===== src/rtl/systolic_array_pkg.sv =====
// systolic_array_pkg: phase codes shared by the sequencer and the array controller.
// Holds CTRL_WIDTH and the phase_t encoding IDLE/WARMUP/STEADY/DRAIN.
package systolic_array_pkg;

  localparam int CTRL_WIDTH = 4;

  typedef enum logic [CTRL_WIDTH-1:0] {
    PH_IDLE   = 4'd0,
    PH_WARMUP = 4'd1,
    PH_STEADY = 4'd2,
    PH_DRAIN  = 4'd3
  } phase_t;

endpackage


===== src/rtl/systolic_array_phase_counter.sv =====
// systolic_array_phase_counter: loadable down-counter that stops at 1.
// Ports: clk, rst_n, i_load/i_load_val (load wins), i_en (decrement), o_term (count==1).
module systolic_array_phase_counter #(
  parameter int WIDTH = 11
) (
  input  logic             clk,
  input  logic             rst_n,
  input  logic             i_load,
  input  logic [WIDTH-1:0] i_load_val,
  input  logic             i_en,
  output logic             o_term
);

  logic [WIDTH-1:0] r_count;

  always_ff @(posedge clk or negedge rst_n) begin
    if (!rst_n) begin
      r_count <= '0;
    end else if (i_load) begin
      r_count <= i_load_val;
    end else if (i_en && (r_count > WIDTH'(1))) begin
      r_count <= r_count - WIDTH'(1);
    end
  end

  assign o_term = (r_count == WIDTH'(1));

endmodule


===== src/rtl/systolic_array_sequencer.sv =====
// systolic_array_sequencer: steps one tile through IDLE, WARMUP, STEADY, DRAIN.
// Ports: clk, rst_n, i_start, i_abort, SRAM read windows, i_sa_datapath_valid_down;
// outputs o_ctrl_state, o_busy, o_done, o_err (all registered).
// Optional macro SYSTOLIC_ARRAY_SEQ_DRAIN_TIMEOUT_EN adds a DRAIN watchdog.
module systolic_array_sequencer
  import systolic_array_pkg::*;
#(
  parameter int NUM_ROW              = 8,
  parameter int NUM_COL              = 8,
  parameter int LOG2_SRAM_BANK_DEPTH = 10,
  parameter int SKEW_LEFT_INPUT_EN   = 1,
  parameter int WARMUP_PAD           = 3,
  parameter int DRAIN_QUIET          = 4,
  parameter int DRAIN_TIMEOUT        = 1024
) (
  input  logic                            clk,
  input  logic                            rst_n,
  input  logic                            i_start,
  input  logic                            i_abort,
  input  logic [LOG2_SRAM_BANK_DEPTH-1:0] i_top_sram_rd_start_addr,
  input  logic [LOG2_SRAM_BANK_DEPTH-1:0] i_top_sram_rd_end_addr,
  input  logic [LOG2_SRAM_BANK_DEPTH-1:0] i_left_sram_rd_start_addr,
  input  logic [LOG2_SRAM_BANK_DEPTH-1:0] i_left_sram_rd_end_addr,
  input  logic [NUM_COL-1:0]              i_sa_datapath_valid_down,
  output logic [CTRL_WIDTH-1:0]           o_ctrl_state,
  output logic                            o_busy,
  output logic                            o_done,
  output logic                            o_err
);

  localparam int CW = LOG2_SRAM_BANK_DEPTH + 1;
  localparam int QW = $clog2(DRAIN_QUIET + 1);
  localparam logic [CW-1:0] SKEW_CYC =
    (SKEW_LEFT_INPUT_EN != 0) ? CW'(NUM_ROW + NUM_COL - 2) : '0;

  phase_t        r_state;
  logic          r_busy;
  logic          r_done;
  logic          r_err;
  logic [CW-1:0] r_left_len;
  logic [QW-1:0] r_quiet;

  logic [CW-1:0] w_top_len;
  logic [CW-1:0] w_left_len;
  logic [CW-1:0] w_load_val;
  logic          w_win_ok;
  logic          w_load;
  logic          w_en;
  logic          w_term;
  logic [QW-1:0] w_quiet_nxt;
  logic          w_quiet_hit;
  logic          w_timeout;

  // Extra bit keeps a full-depth window (1024) from wrapping.
  assign w_top_len  = {1'b0, i_top_sram_rd_end_addr}
                    - {1'b0, i_top_sram_rd_start_addr} + CW'(1);
  assign w_left_len = {1'b0, i_left_sram_rd_end_addr}
                    - {1'b0, i_left_sram_rd_start_addr} + CW'(1);
  assign w_win_ok =
    (i_top_sram_rd_end_addr >= i_top_sram_rd_start_addr) &&
    (i_left_sram_rd_end_addr >= i_left_sram_rd_start_addr);

  // One counter serves both phases: loaded on accept, reloaded at WARMUP end.
  assign w_load = ((r_state == PH_IDLE) && i_start && w_win_ok) ||
                  ((r_state == PH_WARMUP) && w_term);
  assign w_load_val = (r_state == PH_IDLE) ?
                      w_top_len + CW'(WARMUP_PAD) :
                      r_left_len + SKEW_CYC;
  assign w_en = (r_state == PH_WARMUP) || (r_state == PH_STEADY);

  systolic_array_phase_counter #(
    .WIDTH(CW)
  ) u_phase_cnt (
    .clk       (clk),
    .rst_n     (rst_n),
    .i_load    (w_load),
    .i_load_val(w_load_val),
    .i_en      (w_en),
    .o_term    (w_term)
  );

  assign w_quiet_nxt = (|i_sa_datapath_valid_down) ? '0 : r_quiet + QW'(1);
  assign w_quiet_hit = (w_quiet_nxt == QW'(DRAIN_QUIET));

  always_ff @(posedge clk or negedge rst_n) begin
    if (!rst_n) r_quiet <= '0;
    else        r_quiet <= (r_state == PH_DRAIN) ? w_quiet_nxt : '0;
  end

`ifdef SYSTOLIC_ARRAY_SEQ_DRAIN_TIMEOUT_EN
  localparam int DW = $clog2(DRAIN_TIMEOUT + 1);
  logic [DW-1:0] r_age;
  logic [DW-1:0] w_age_nxt;

  assign w_age_nxt = r_age + DW'(1);
  assign w_timeout = (w_age_nxt == DW'(DRAIN_TIMEOUT));

  always_ff @(posedge clk or negedge rst_n) begin
    if (!rst_n) r_age <= '0;
    else        r_age <= (r_state == PH_DRAIN) ? w_age_nxt : '0;
  end
`else
  assign w_timeout = 1'b0;
`endif

  always_ff @(posedge clk or negedge rst_n) begin
    if (!rst_n) begin
      r_state    <= PH_IDLE;
      r_busy     <= 1'b0;
      r_done     <= 1'b0;
      r_err      <= 1'b0;
      r_left_len <= '0;
    end else begin
      r_done <= 1'b0;
      r_err  <= 1'b0;
      unique case (r_state)
        PH_IDLE: begin
          if (i_start && w_win_ok) begin
            r_state    <= PH_WARMUP;
            r_busy     <= 1'b1;
            r_left_len <= w_left_len;
          end else if (i_start) begin
            r_err <= 1'b1;
          end
        end
        PH_WARMUP: begin
          if (i_abort) begin
            r_state <= PH_IDLE;
            r_busy  <= 1'b0;
          end else if (w_term) begin
            r_state <= PH_STEADY;
          end
        end
        PH_STEADY: begin
          if (i_abort) begin
            r_state <= PH_IDLE;
            r_busy  <= 1'b0;
          end else if (w_term) begin
            r_state <= PH_DRAIN;
          end
        end
        PH_DRAIN: begin
          if (i_abort) begin
            r_state <= PH_IDLE;
            r_busy  <= 1'b0;
          end else if (w_quiet_hit) begin
            r_state <= PH_IDLE;
            r_busy  <= 1'b0;
            r_done  <= 1'b1;
          end else if (w_timeout) begin
            r_state <= PH_IDLE;
            r_busy  <= 1'b0;
            r_err   <= 1'b1;
          end
        end
        default: begin
          r_state <= PH_IDLE;
          r_busy  <= 1'b0;
        end
      endcase
    end
  end

  assign o_ctrl_state = r_state;
  assign o_busy       = r_busy;
  assign o_done       = r_done;
  assign o_err        = r_err;

endmodule


===== config.mk =====
export PLATFORM = asap7
export DESIGN_NAME = systolic_array_sequencer
export DESIGN_NICKNAME = d
export VERILOG_FILES = /design/src/rtl/systolic_array_pkg.sv /design/src/rtl/systolic_array_phase_counter.sv /design/src/rtl/systolic_array_sequencer.sv
export SDC_FILE = /design/constraint.sdc
export NUM_CORES = 1
export LEC_CHECK = 0
export BUFFER_PORTS_ARGS = -buffer_cell BUFx2_ASAP7_75t_R
export CORE_AREA = 1.5 1.5 14.4 9.5
export CORNER = BC
export DETAILED_ROUTE_END_ITERATION = 12
export DIE_AREA = 0 0 15.9 11
export MAX_ROUTING_LAYER = M5
export PLACE_DENSITY_LB_ADDON = 0.1
export SETUP_SLACK_MARGIN = 2.0
export SYNTH_ARGS = -nofsm -noshare
export SYNTH_HDL_FRONTEND = slang
export SYNTH_HIERARCHICAL = 1
export SYNTH_MINIMUM_KEEP_SIZE = 0
export SYNTH_SLANG_ARGS = --single-unit

===== constraint.sdc =====
# times in ps, capacitances in fF
create_clock -name clk -period 720 [get_ports clk]
set_input_delay 0 -clock clk [delete_from_list [all_inputs] [get_ports clk]]
set_output_delay 0 -clock clk [all_outputs]
set_load 1 [all_outputs]

==> impl_metrics.tcl, run 1 <==
set metrics [dict create \
    status "complete, no violations" \
    hp-class "in -> reg" \
    ios 59 \
    path_cells "AND2x2 > NAND2x1 > AO21x1 > AO21x1 > NAND2x1 > INVx1 > NAND2x1 > OA22x2 > OA211x2" \
    synthAdderAreaFrac 0.0556 \
    track_usage 0.0940 \
    grt_max_degree 31 \
    synth_top_cell_area_share 0.214 \
    synth-simple-area-share 0.248 \
    worst_slew_pin_slew_ps 157 \
    dieArea_um2 175 \
    clock_latency_ps 40 \
    peakVddDrop_v 0.00146 \
    via_per_inst 6.78 \
    place_congestion 0.589 \
    die_h_um 11 \
    end_kind "flop" \
    grt_overflow 0 \
    synth_seq_cells 30 \
    hold_path.startpoint "i_abort" \
    fill_cells 591 \
    ff2ff_setup_slack_ps 302 \
    die_x_um 15.9 \
    cpMostUsedCell "NAND2x1" \
    avgSynthCellArea_um2 0.124 \
    power_leakage_nw 36.7 \
    worst_slack_ps 302 \
    wl_per_cell_um 1.79 \
    dr.first_iter.drc_count 70 \
    dpl_cell_area_um2 58.6 \
    yosys_warnings 33 \
    drt-pass1-iter-count 3 \
    rsz0062_at_grt "no" \
    grt_pass1_wl_mm 1.69 \
    drv_cap 0 \
    r2r-start "o_ctrl_state[0]$_DFFE_PN0P_" \
    hold_violations 0 \
    root_buffer "BUFx4" \
    port_buffers 56 \
    post-cts-setup-buffer-count 0 \
    power_mw 0.388 \
    core_area_um2 101 \
    yosysSeqAreaShare 0.214 \
    finalClockSkew_ps 2.19 \
    cts_buffers 5 \
    final_cell_area_um2 60.2 \
    setup_viol 0 \
    start_util 0.529 \
    final.setup.tns_ps 0 \
    synth-main-ff-cell "DFFASRHQNx1" \
    num_vias 3896 \
    period_minus_slack_ps 418 \
    synth_compound_area_frac 0.224 \
    power.density_nw_per_um2 6440 \
    synth_xor_xnor_area_share 0.172 \
    grt_pass1_vias 3707 \
    cp-startpoint "o_ctrl_state[0]$_DFFE_PN0P_" \
    mostFrequentLayoutCells "68 x BUFx2, 62 x INVx1, 38 x XNOR2x2" \
    worst_path_max_delay_cell "AO21x1" \
    nNetsFinal 579 \
    period_share 0.580 \
    crit_arrival_ps 444 \
    drc 0 \
    htreeDepth 2 \
    crit_required_ps 747 \
    drive_gt1_frac 0.455 \
    num_antenna_cells 0 \
    yosysTopAreaCell "DFFASRHQNx1" \
    async_flop_share 1.00 \
    netlist_area_um2 53.3 \
    netlist_top_cells_area "DFFASRHQNx1 21%, XNOR2x2 11%, NAND2x1 6.1%" \
    startpoint_type "flop" \
    fmax_ghz 2.39 \
    synthCells 429 \
    cts_tree "done" \
    syn_to_final_growth_pct 13.1 \
    cts_hold_buffers 12 \
    report.final.slew_viol_count 0 \
    cpPeakStageDelay_ps 69 \
    wl_mm 1.03 \
    synth_comb_area_leader "simple AND/OR/NAND/NOR gates" \
    final_common_cell "BUFx2" \
    clockBufferDepth 2 \
    slew_headroom 0.510 \
    numClockSinks 30 \
    yosysUniqueCellTypes 47 \
    path_max_fanout 24 \
    hpwl_um 873 \
    path_clk_slew_ps 15 \
    finish.utilization 0.599 \
    drtAntennaViolNets 0 \
    rows 29 \
    post-place-ws_ps 280 \
    critPathKind "reg -> reg" \
    cts_resized 0 \
]
[worst max-delay path: cells and delay by family, from the launching register on]
family	cells	cell delay (ps)
and+or+nand+nor	4	139
DFF	1	66
AOI/OAI and AO/OA	4	123
buffers and inverters	1	64
[final timing paths]
path | end | cells past startpoint
max reg2reg | u_phase_cnt/r_count[5]$_DFFE_PN0P_ | 9
min | o_done$_DFF_PN0_ | 5
min in group asynchronous | r_left_len[0]$_DFFE_PN0P_ | 4
min reg2reg | o_busy$_DFFE_PN0P_ | 2
max in group asynchronous | u_phase_cnt/r_count[7]$_DFFE_PN0P_ | 4
max | u_phase_cnt/r_count[5]$_DFFE_PN0P_ | 9
[registers in the layout, summed over array words and instances (netlist names)]
register	count
r_left_len	11
u_phase_cnt/r_count	11
r_quiet	3
o_ctrl_state	2
o_busy	1
o_done	1
o_err	1
[report_power, final]
part	leakage [nW]	total, mW	internal (mW)	switching, mW
sequential	3.41	0.121	0.0878	0.0330
clock	0.582	0.0454	0.0235	0.0219
combinational	32.8	0.222	0.128	0.0935
[logic make-up (layout without fill, tap and decap cells)]
logic type | Yosys count | in the layout
xor+xnor | 57 | 57
flops | 30 | 30
buf+inv | 79 | 138
fa+ha+maj | 17 | 17
other cells | 3 | 32
compound gates | 100 | 100
simple gates | 143 | 143
[Yosys cell counts (all sizes together) (8+ instances only)]
library cell,count
INV,63
XNOR2,39
NAND2,37
DFFASRHQN,30
OA21,28
AND2,26
AO21,26
AND3,25
XOR2,18
BUF,16
OR4,13
NOR2,12
OR3,11
FA,10
OAI21,10
OA211,8
[metal layers]
layer / vias to the layer above / track usage / wire length (µm)
M7: - / - / 0
M5: 0 / 0.0193 / 37
M6: 0 / - / 0
M4: 33 / 0.0150 / 79
M1: 1566 / - / -
M3: 193 / 0.121 / 413
M2: 2104 / 0.200 / 502
[cell type report]
type,instances,area [µm²],share of cell area
timing repair buffer,68,4.96,0.0823
sequential,30,11.4,0.189
tie,32,1.40,0.0232
clock buffer,6,0.685,0.0114
tap,58,1.69,0.0281
clock inverter,1,0.0729,0.00121
multi-input combinational,317,37.3,0.619
inverter,63,2.77,0.0460
[per-stage QoR]
step           hold WS, ps  std cells
2_1_floorplan        -16.9        458
3_3_place_gp          20.8        556
3_5_place_dp          20.7        556
4_1_cts              0.234        575
5_1_grt              0.432        575
6_report             0.857        575
Power figures use the tool's default switching activity.
==> run 2, diff against run 1 <==
Settings changed: CORE_AREA 1.5 1.5 14.4 9.5 to 1.5 1.5 14.6 9.6, DIE_AREA 0 0 15.9 11 to 0 0 16.1 11.1.
Clock period 720 ps to 380 ps, I/O delays scaled along.
==> run 2 against run 1 <==
Net effect: cell count grew 0.17%; first-iteration DRC count grew 59%; combinational power grew 90%; critical endpoint is now u_phase_cnt/r_count[6]$_DFFE_PN0P_; largest cell class unchanged.
==> impl_metrics.tcl, run 2 (same netlist as run 1, synthesis figures left out) <==
set metrics [dict create \
    cts_buffers 5 \
    worst_slew_pin_slew_ps 105 \
    grt_pass1_vias 3683 \
    nNetsFinal 580 \
    start_util 0.521 \
    path_max_fanout 17 \
    drc 0 \
    end_kind "flop" \
    hpwl_um 870 \
    drv_cap 0 \
    setup_viol 0 \
    status "complete, no violations" \
    grt_max_degree 31 \
    place_congestion 0.615 \
    drt-pass1-iter-count 3 \
    cts_tree "done" \
    mostFrequentLayoutCells "68 x BUFx2, 62 x INVx1, 38 x XNOR2x2" \
    clockBufferDepth 2 \
    dieArea_um2 179 \
    num_antenna_cells 0 \
    startpoint_type "flop" \
    grt_pass1_wl_mm 1.70 \
    post-cts-setup-buffer-count 0 \
    core_area_um2 102 \
    power.density_nw_per_um2 12200 \
    placed_cells 557 \
    dr.first_iter.drc_count 111 \
    crit_required_ps 407 \
    wl_mm 1.06 \
    numClockSinks 30 \
    ff2ff_setup_slack_ps 49 \
    root_buffer "BUFx4" \
    wl_per_cell_um 1.85 \
    syn_to_final_growth_pct 13.2 \
    port_buffers 56 \
    period_minus_slack_ps 331 \
    num_vias 4010 \
    cts_resized 0 \
    power_leakage_nw 36.9 \
    track_usage 0.0932 \
    drtAntennaViolNets 0 \
    top_layer "M5" \
    htreeDepth 2 \
    fill_cells 633 \
    report.final.slew_viol_count 0 \
    crit_arrival_ps 359 \
    wl_m4_um 75 \
    die_h_um 11.1 \
    critPathKind "reg -> reg" \
    hold_violations 0 \
    clock_latency_ps 41 \
    drive_gt1_frac 0.456 \
    wl_m3_um 436 \
    final_common_cell "BUFx2" \
    rows 29 \
    rsz0062_at_grt "no" \
    peakVddDrop_v 0.00315 \
    period_share 0.872 \
    hp-class "in -> reg" \
    wl_m2_um 502 \
    path_clk_slew_ps 15 \
    final_cells 576 \
    final.setup.tns_ps 0 \
    fmax_ghz 3.02 \
    finalClockSkew_ps 2.56 \
    grt_overflow 0 \
    die_x_um 16.1 \
    slew_headroom 0.672 \
    ios 59 \
    largest_registers "r_left_len: 11 flops, u_phase_cnt/r_count: 11 flops, r_quiet: 3 flops" \
    via_per_inst 6.96 \
]
==> run 2: report_power, final <==
part | internal [mW] | switching, mW
Clock | 0.0446 | 0.0418
Sequential | 0.166 | 0.0631
Combinational | 0.243 | 0.178
Total | 0.454 | 0.283
==> run 2: area by class of cell <==
class                      count  area [µm²]  share of cell area
multi-input combinational    317        37.3               0.618
timing repair buffer          69        5.04              0.0836
clock inverter                 1      0.0729             0.00121
sequential                    30        11.4               0.189
tie                           32        1.40              0.0232
tap                           58        1.69              0.0280
inverter                      63        2.77              0.0459
clock buffer                   6       0.685              0.0114
==> run 2: worst paths after layout <==
kind | from | end | depth (start not counted)
min | i_abort | o_done$_DFF_PN0_ | 5
max reg2reg | u_phase_cnt/r_count[0]$_DFFE_PN0P_ | u_phase_cnt/r_count[6]$_DFFE_PN0P_ | 10
max in group asynchronous | rst_n | r_left_len[1]$_DFFE_PN0P_ | 4
min reg2reg | o_busy$_DFFE_PN0P_ | o_busy$_DFFE_PN0P_ | 2
max | u_phase_cnt/r_count[0]$_DFFE_PN0P_ | u_phase_cnt/r_count[6]$_DFFE_PN0P_ | 10
min in group asynchronous | rst_n | o_busy$_DFFE_PN0P_ | 4
==> run 2: per-layer routing <==
metal,vias up,global-route usage
M3,206,0.121
M5,0,0.0227
M6,0,-
M7,-,-
M4,38,0.00980
M2,2197,0.197
M1,1569,-
==> run 2: through the flow <==
stage          utilization  hold slack, ps  instance area, µm²  setup slack (ps)  total power, mW
2_1_floorplan            -           -16.9                54.5              81.8            0.600
3_3_place_gp         0.574            20.6                58.7              41.1            0.645
3_5_place_dp         0.574            20.1                58.7              30.7            0.648
4_1_cts              0.589           0.527                60.3              53.2            0.736
5_1_grt              0.589            2.27                60.3              38.9            0.761
6_report             0.589            1.66                60.3              48.7            0.737
==> run 2: what timing repair did <==
| action | in CTS | in global routing |
|---|---|---|
| hold buffers | 12 | 0 |
| setup endpoints to repair | 0 | 0 |
| endpoints found under the hold margin | 39 | 0 |
==> run 2: worst max-delay path, stage by stage, from the launching register on <==
cell,delay (ps)
DFFASRHQNx1,53
INVx1,23
AND4x2,29
AND3x1,21
INVx1,11
OR3x1,23
NAND2x1,32
INVx1,59
NAND2x1,24
OA22x2,19
OA211x2,19
==> run 3, diff against run 2 <==
Settings changed: CORE_AREA 1.5 1.5 14.6 9.6 to 1.5 1.5 11.7 11.9, DIE_AREA 0 0 16.1 11.1 to 0 0 13.2 13.4.
==> run 3 against run 2 <==
Net effect: clock-buffer cell count is 1 higher; first-iteration DRC count shrank 53%; maximum frequency is 0.14% higher; clock skew is 0.55 ps higher; power decreased by 0.16%; critical path type unchanged; critical endpoint is now u_phase_cnt/r_count[3]$_DFFE_PN0P_.
==> impl_metrics.tcl, run 3 (same netlist as run 1, synthesis figures left out) <==
set metrics [dict create \
    setup_viol 0 \
    rsz0062_at_grt "no" \
    clockBufferDepth 2 \
    numClockSinks 30 \
    wl_per_cell_um 1.60 \
    drtAntennaViolNets 0 \
    worstReg2RegEnd "u_phase_cnt/r_count[3]$_DFFE_PN0P_" \
    crit_arrival_ps 356 \
    path_max_fanout 17 \
    core_area_um2 104 \
    min_path_cells 5 \
    rows 38 \
    peakVddDrop_v 0.00412 \
    share_comb_of_total_power 0.566 \
    swShare 0.379 \
    use_m3 0.137 \
    largest_registers "r_left_len: 11 flops, u_phase_cnt/r_count: 11 flops, r_quiet: 3 flops" \
    r2r_cells 10 \
    nNetsFinal 580 \
    crit_required_ps 405 \
    clock_latency_ps 38 \
    mostFrequentLayoutCells "73 x BUFx2, 62 x INVx1, 38 x XNOR2x2" \
    drc 0 \
    status "complete, no violations" \
    use_m4 0.0126 \
    final_common_cell "BUFx2" \
    period_share 0.871 \
    ff2ff_setup_slack_ps 49 \
    cts_buffers 5 \
    post-cts-setup-buffer-count 0 \
    port_buffers 56 \
    dieArea_um2 177 \
    period_minus_slack_ps 331 \
    sequentialPowerShare 0.307 \
    hold_end "o_busy$_DFFE_PN0P_" \
    final_cell_area_um2 60.9 \
    fmax_ghz 3.02 \
    critPathKind "reg -> reg" \
    grt_pass1_wl_mm 1.63 \
    drt-pass1-iter-count 2 \
    htreeDepth 2 \
    hold_violations 0 \
    via_per_inst 6.50 \
    grt_max_degree 31 \
    slew_headroom 0.668 \
    report.final.slew_viol_count 0 \
    syn_to_final_growth_pct 14.4 \
    r2r-start "u_phase_cnt/r_count[0]$_DFFE_PN0P_" \
    root_buffer "BUFx2" \
    grt_overflow 0 \
    power.switching_mw 0.279 \
    place_congestion 0.594 \
    drv_cap 0 \
    wl_um 954 \
    dpl_cell_area_um2 59.2 \
    drive_gt1_frac 0.457 \
    hp-class "in -> reg" \
    busiest_layer "M2" \
    die_h_um 13.4 \
    hpwl_um 798 \
    cts_tree "done" \
    die_x_um 13.2 \
    power_leakage_nw 37.0 \
    grt_pass1_vias 3733 \
    dr.first_iter.drc_count 52 \
    end_kind "flop" \
    num_vias 3865 \
    startpoint_type "flop" \
    final.setup.tns_ps 0 \
    start_util 0.511 \
    worst_slew_pin_slew_ps 106 \
    power_mw 0.736 \
    ios 59 \
    m2_usage 0.152 \
    num_antenna_cells 0 \
    hold_path.startpoint "i_abort" \
    path_clk_slew_ps 23 \
    finalClockSkew_ps 3.11 \
    internal_power_mw 0.457 \
    power.density_nw_per_um2 12100 \
    clkPwrFrac 0.127 \
    track_usage 0.0865 \
]
==> run 3: area by class of cell <==
class	instances	area [µm²]
Clock buffer	7	0.773
Clock inverter	1	0.0875
Fill cell	624	43.2
Inverter	63	2.77
Multi-Input combinational cell	317	37.3
Sequential cell	30	11.4
Tap cell	76	2.22
Tie cell	32	1.40
Timing Repair Buffer	69	5.04
==> run 3: worst max-delay path, cell delays in order (launching register included) <==
cell	delay (ps)
DFFASRHQNx1	55
INVx1	23
AND4x2	29
AND3x1	20
INVx1	11
OR3x1	23
NAND2x1	32
INVx1	58
NAND2x1	25
OA22x2	19
OA211x2	19
==> run 3: worst max path at each step <==
stage | to | depth (start not counted) | startpoint
after floorplan | u_phase_cnt/r_count[5]$_DFFE_PN0P_ | 16 | i_top_sram_rd_end_addr[0]
after global placement | u_phase_cnt/r_count[4]$_DFFE_PN0P_ | 15 | i_top_sram_rd_end_addr[0]
after global routing | u_phase_cnt/r_count[4]$_DFFE_PN0P_ | 10 | u_phase_cnt/r_count[0]$_DFFE_PN0P_
after CTS | u_phase_cnt/r_count[6]$_DFFE_PN0P_ | 10 | u_phase_cnt/r_count[0]$_DFFE_PN0P_
final | u_phase_cnt/r_count[3]$_DFFE_PN0P_ | 10 | u_phase_cnt/r_count[0]$_DFFE_PN0P_
after detailed placement | u_phase_cnt/r_count[6]$_DFFE_PN0P_ | 15 | i_top_sram_rd_end_addr[0]
==> run 3: what timing repair did <==
action	4_1_cts	5_1_grt
hold buffers	12	0
resized for setup	0	0
hold endpoints to repair	39	0
==> run 3: stage by stage <==
| stage | cells | util | setup slack, ps | hold WS (ps) |
|---|---|---|---|---|
| floorplan | 458 | - | 81.8 | -16.9 |
| CTS | 595 | 0.585 | 52.9 | 1.27 |
| detailed placement | 575 | 0.568 | 31.5 | 19.2 |
| finish | 595 | 0.585 | 49.1 | 1.19 |
| global route | 595 | 0.585 | 37.4 | 0.658 |
| global placement | 575 | 0.568 | 39.6 | 18.6 |
==> run 3: per-layer routing <==
layer | wire length [µm] | up-vias
M1 | - | 1571
M2 | 392 | 2090
M3 | 466 | 166
M4 | 59 | 38
M5 | 36 | 0
M6 | 0 | 0
M7 | 0 | -
==> run 3: power groups by stage <==
stage | registers (mW) | logic [mW] | clock network (mW)
2_1_floorplan | 0.217 | 0.383 | 0
3_3_place_gp | 0.229 | 0.411 | 0
3_5_place_dp | 0.230 | 0.414 | 0
4_1_cts | 0.226 | 0.418 | 0.0936
5_1_grt | 0.230 | 0.435 | 0.0993
6_report | 0.226 | 0.417 | 0.0932
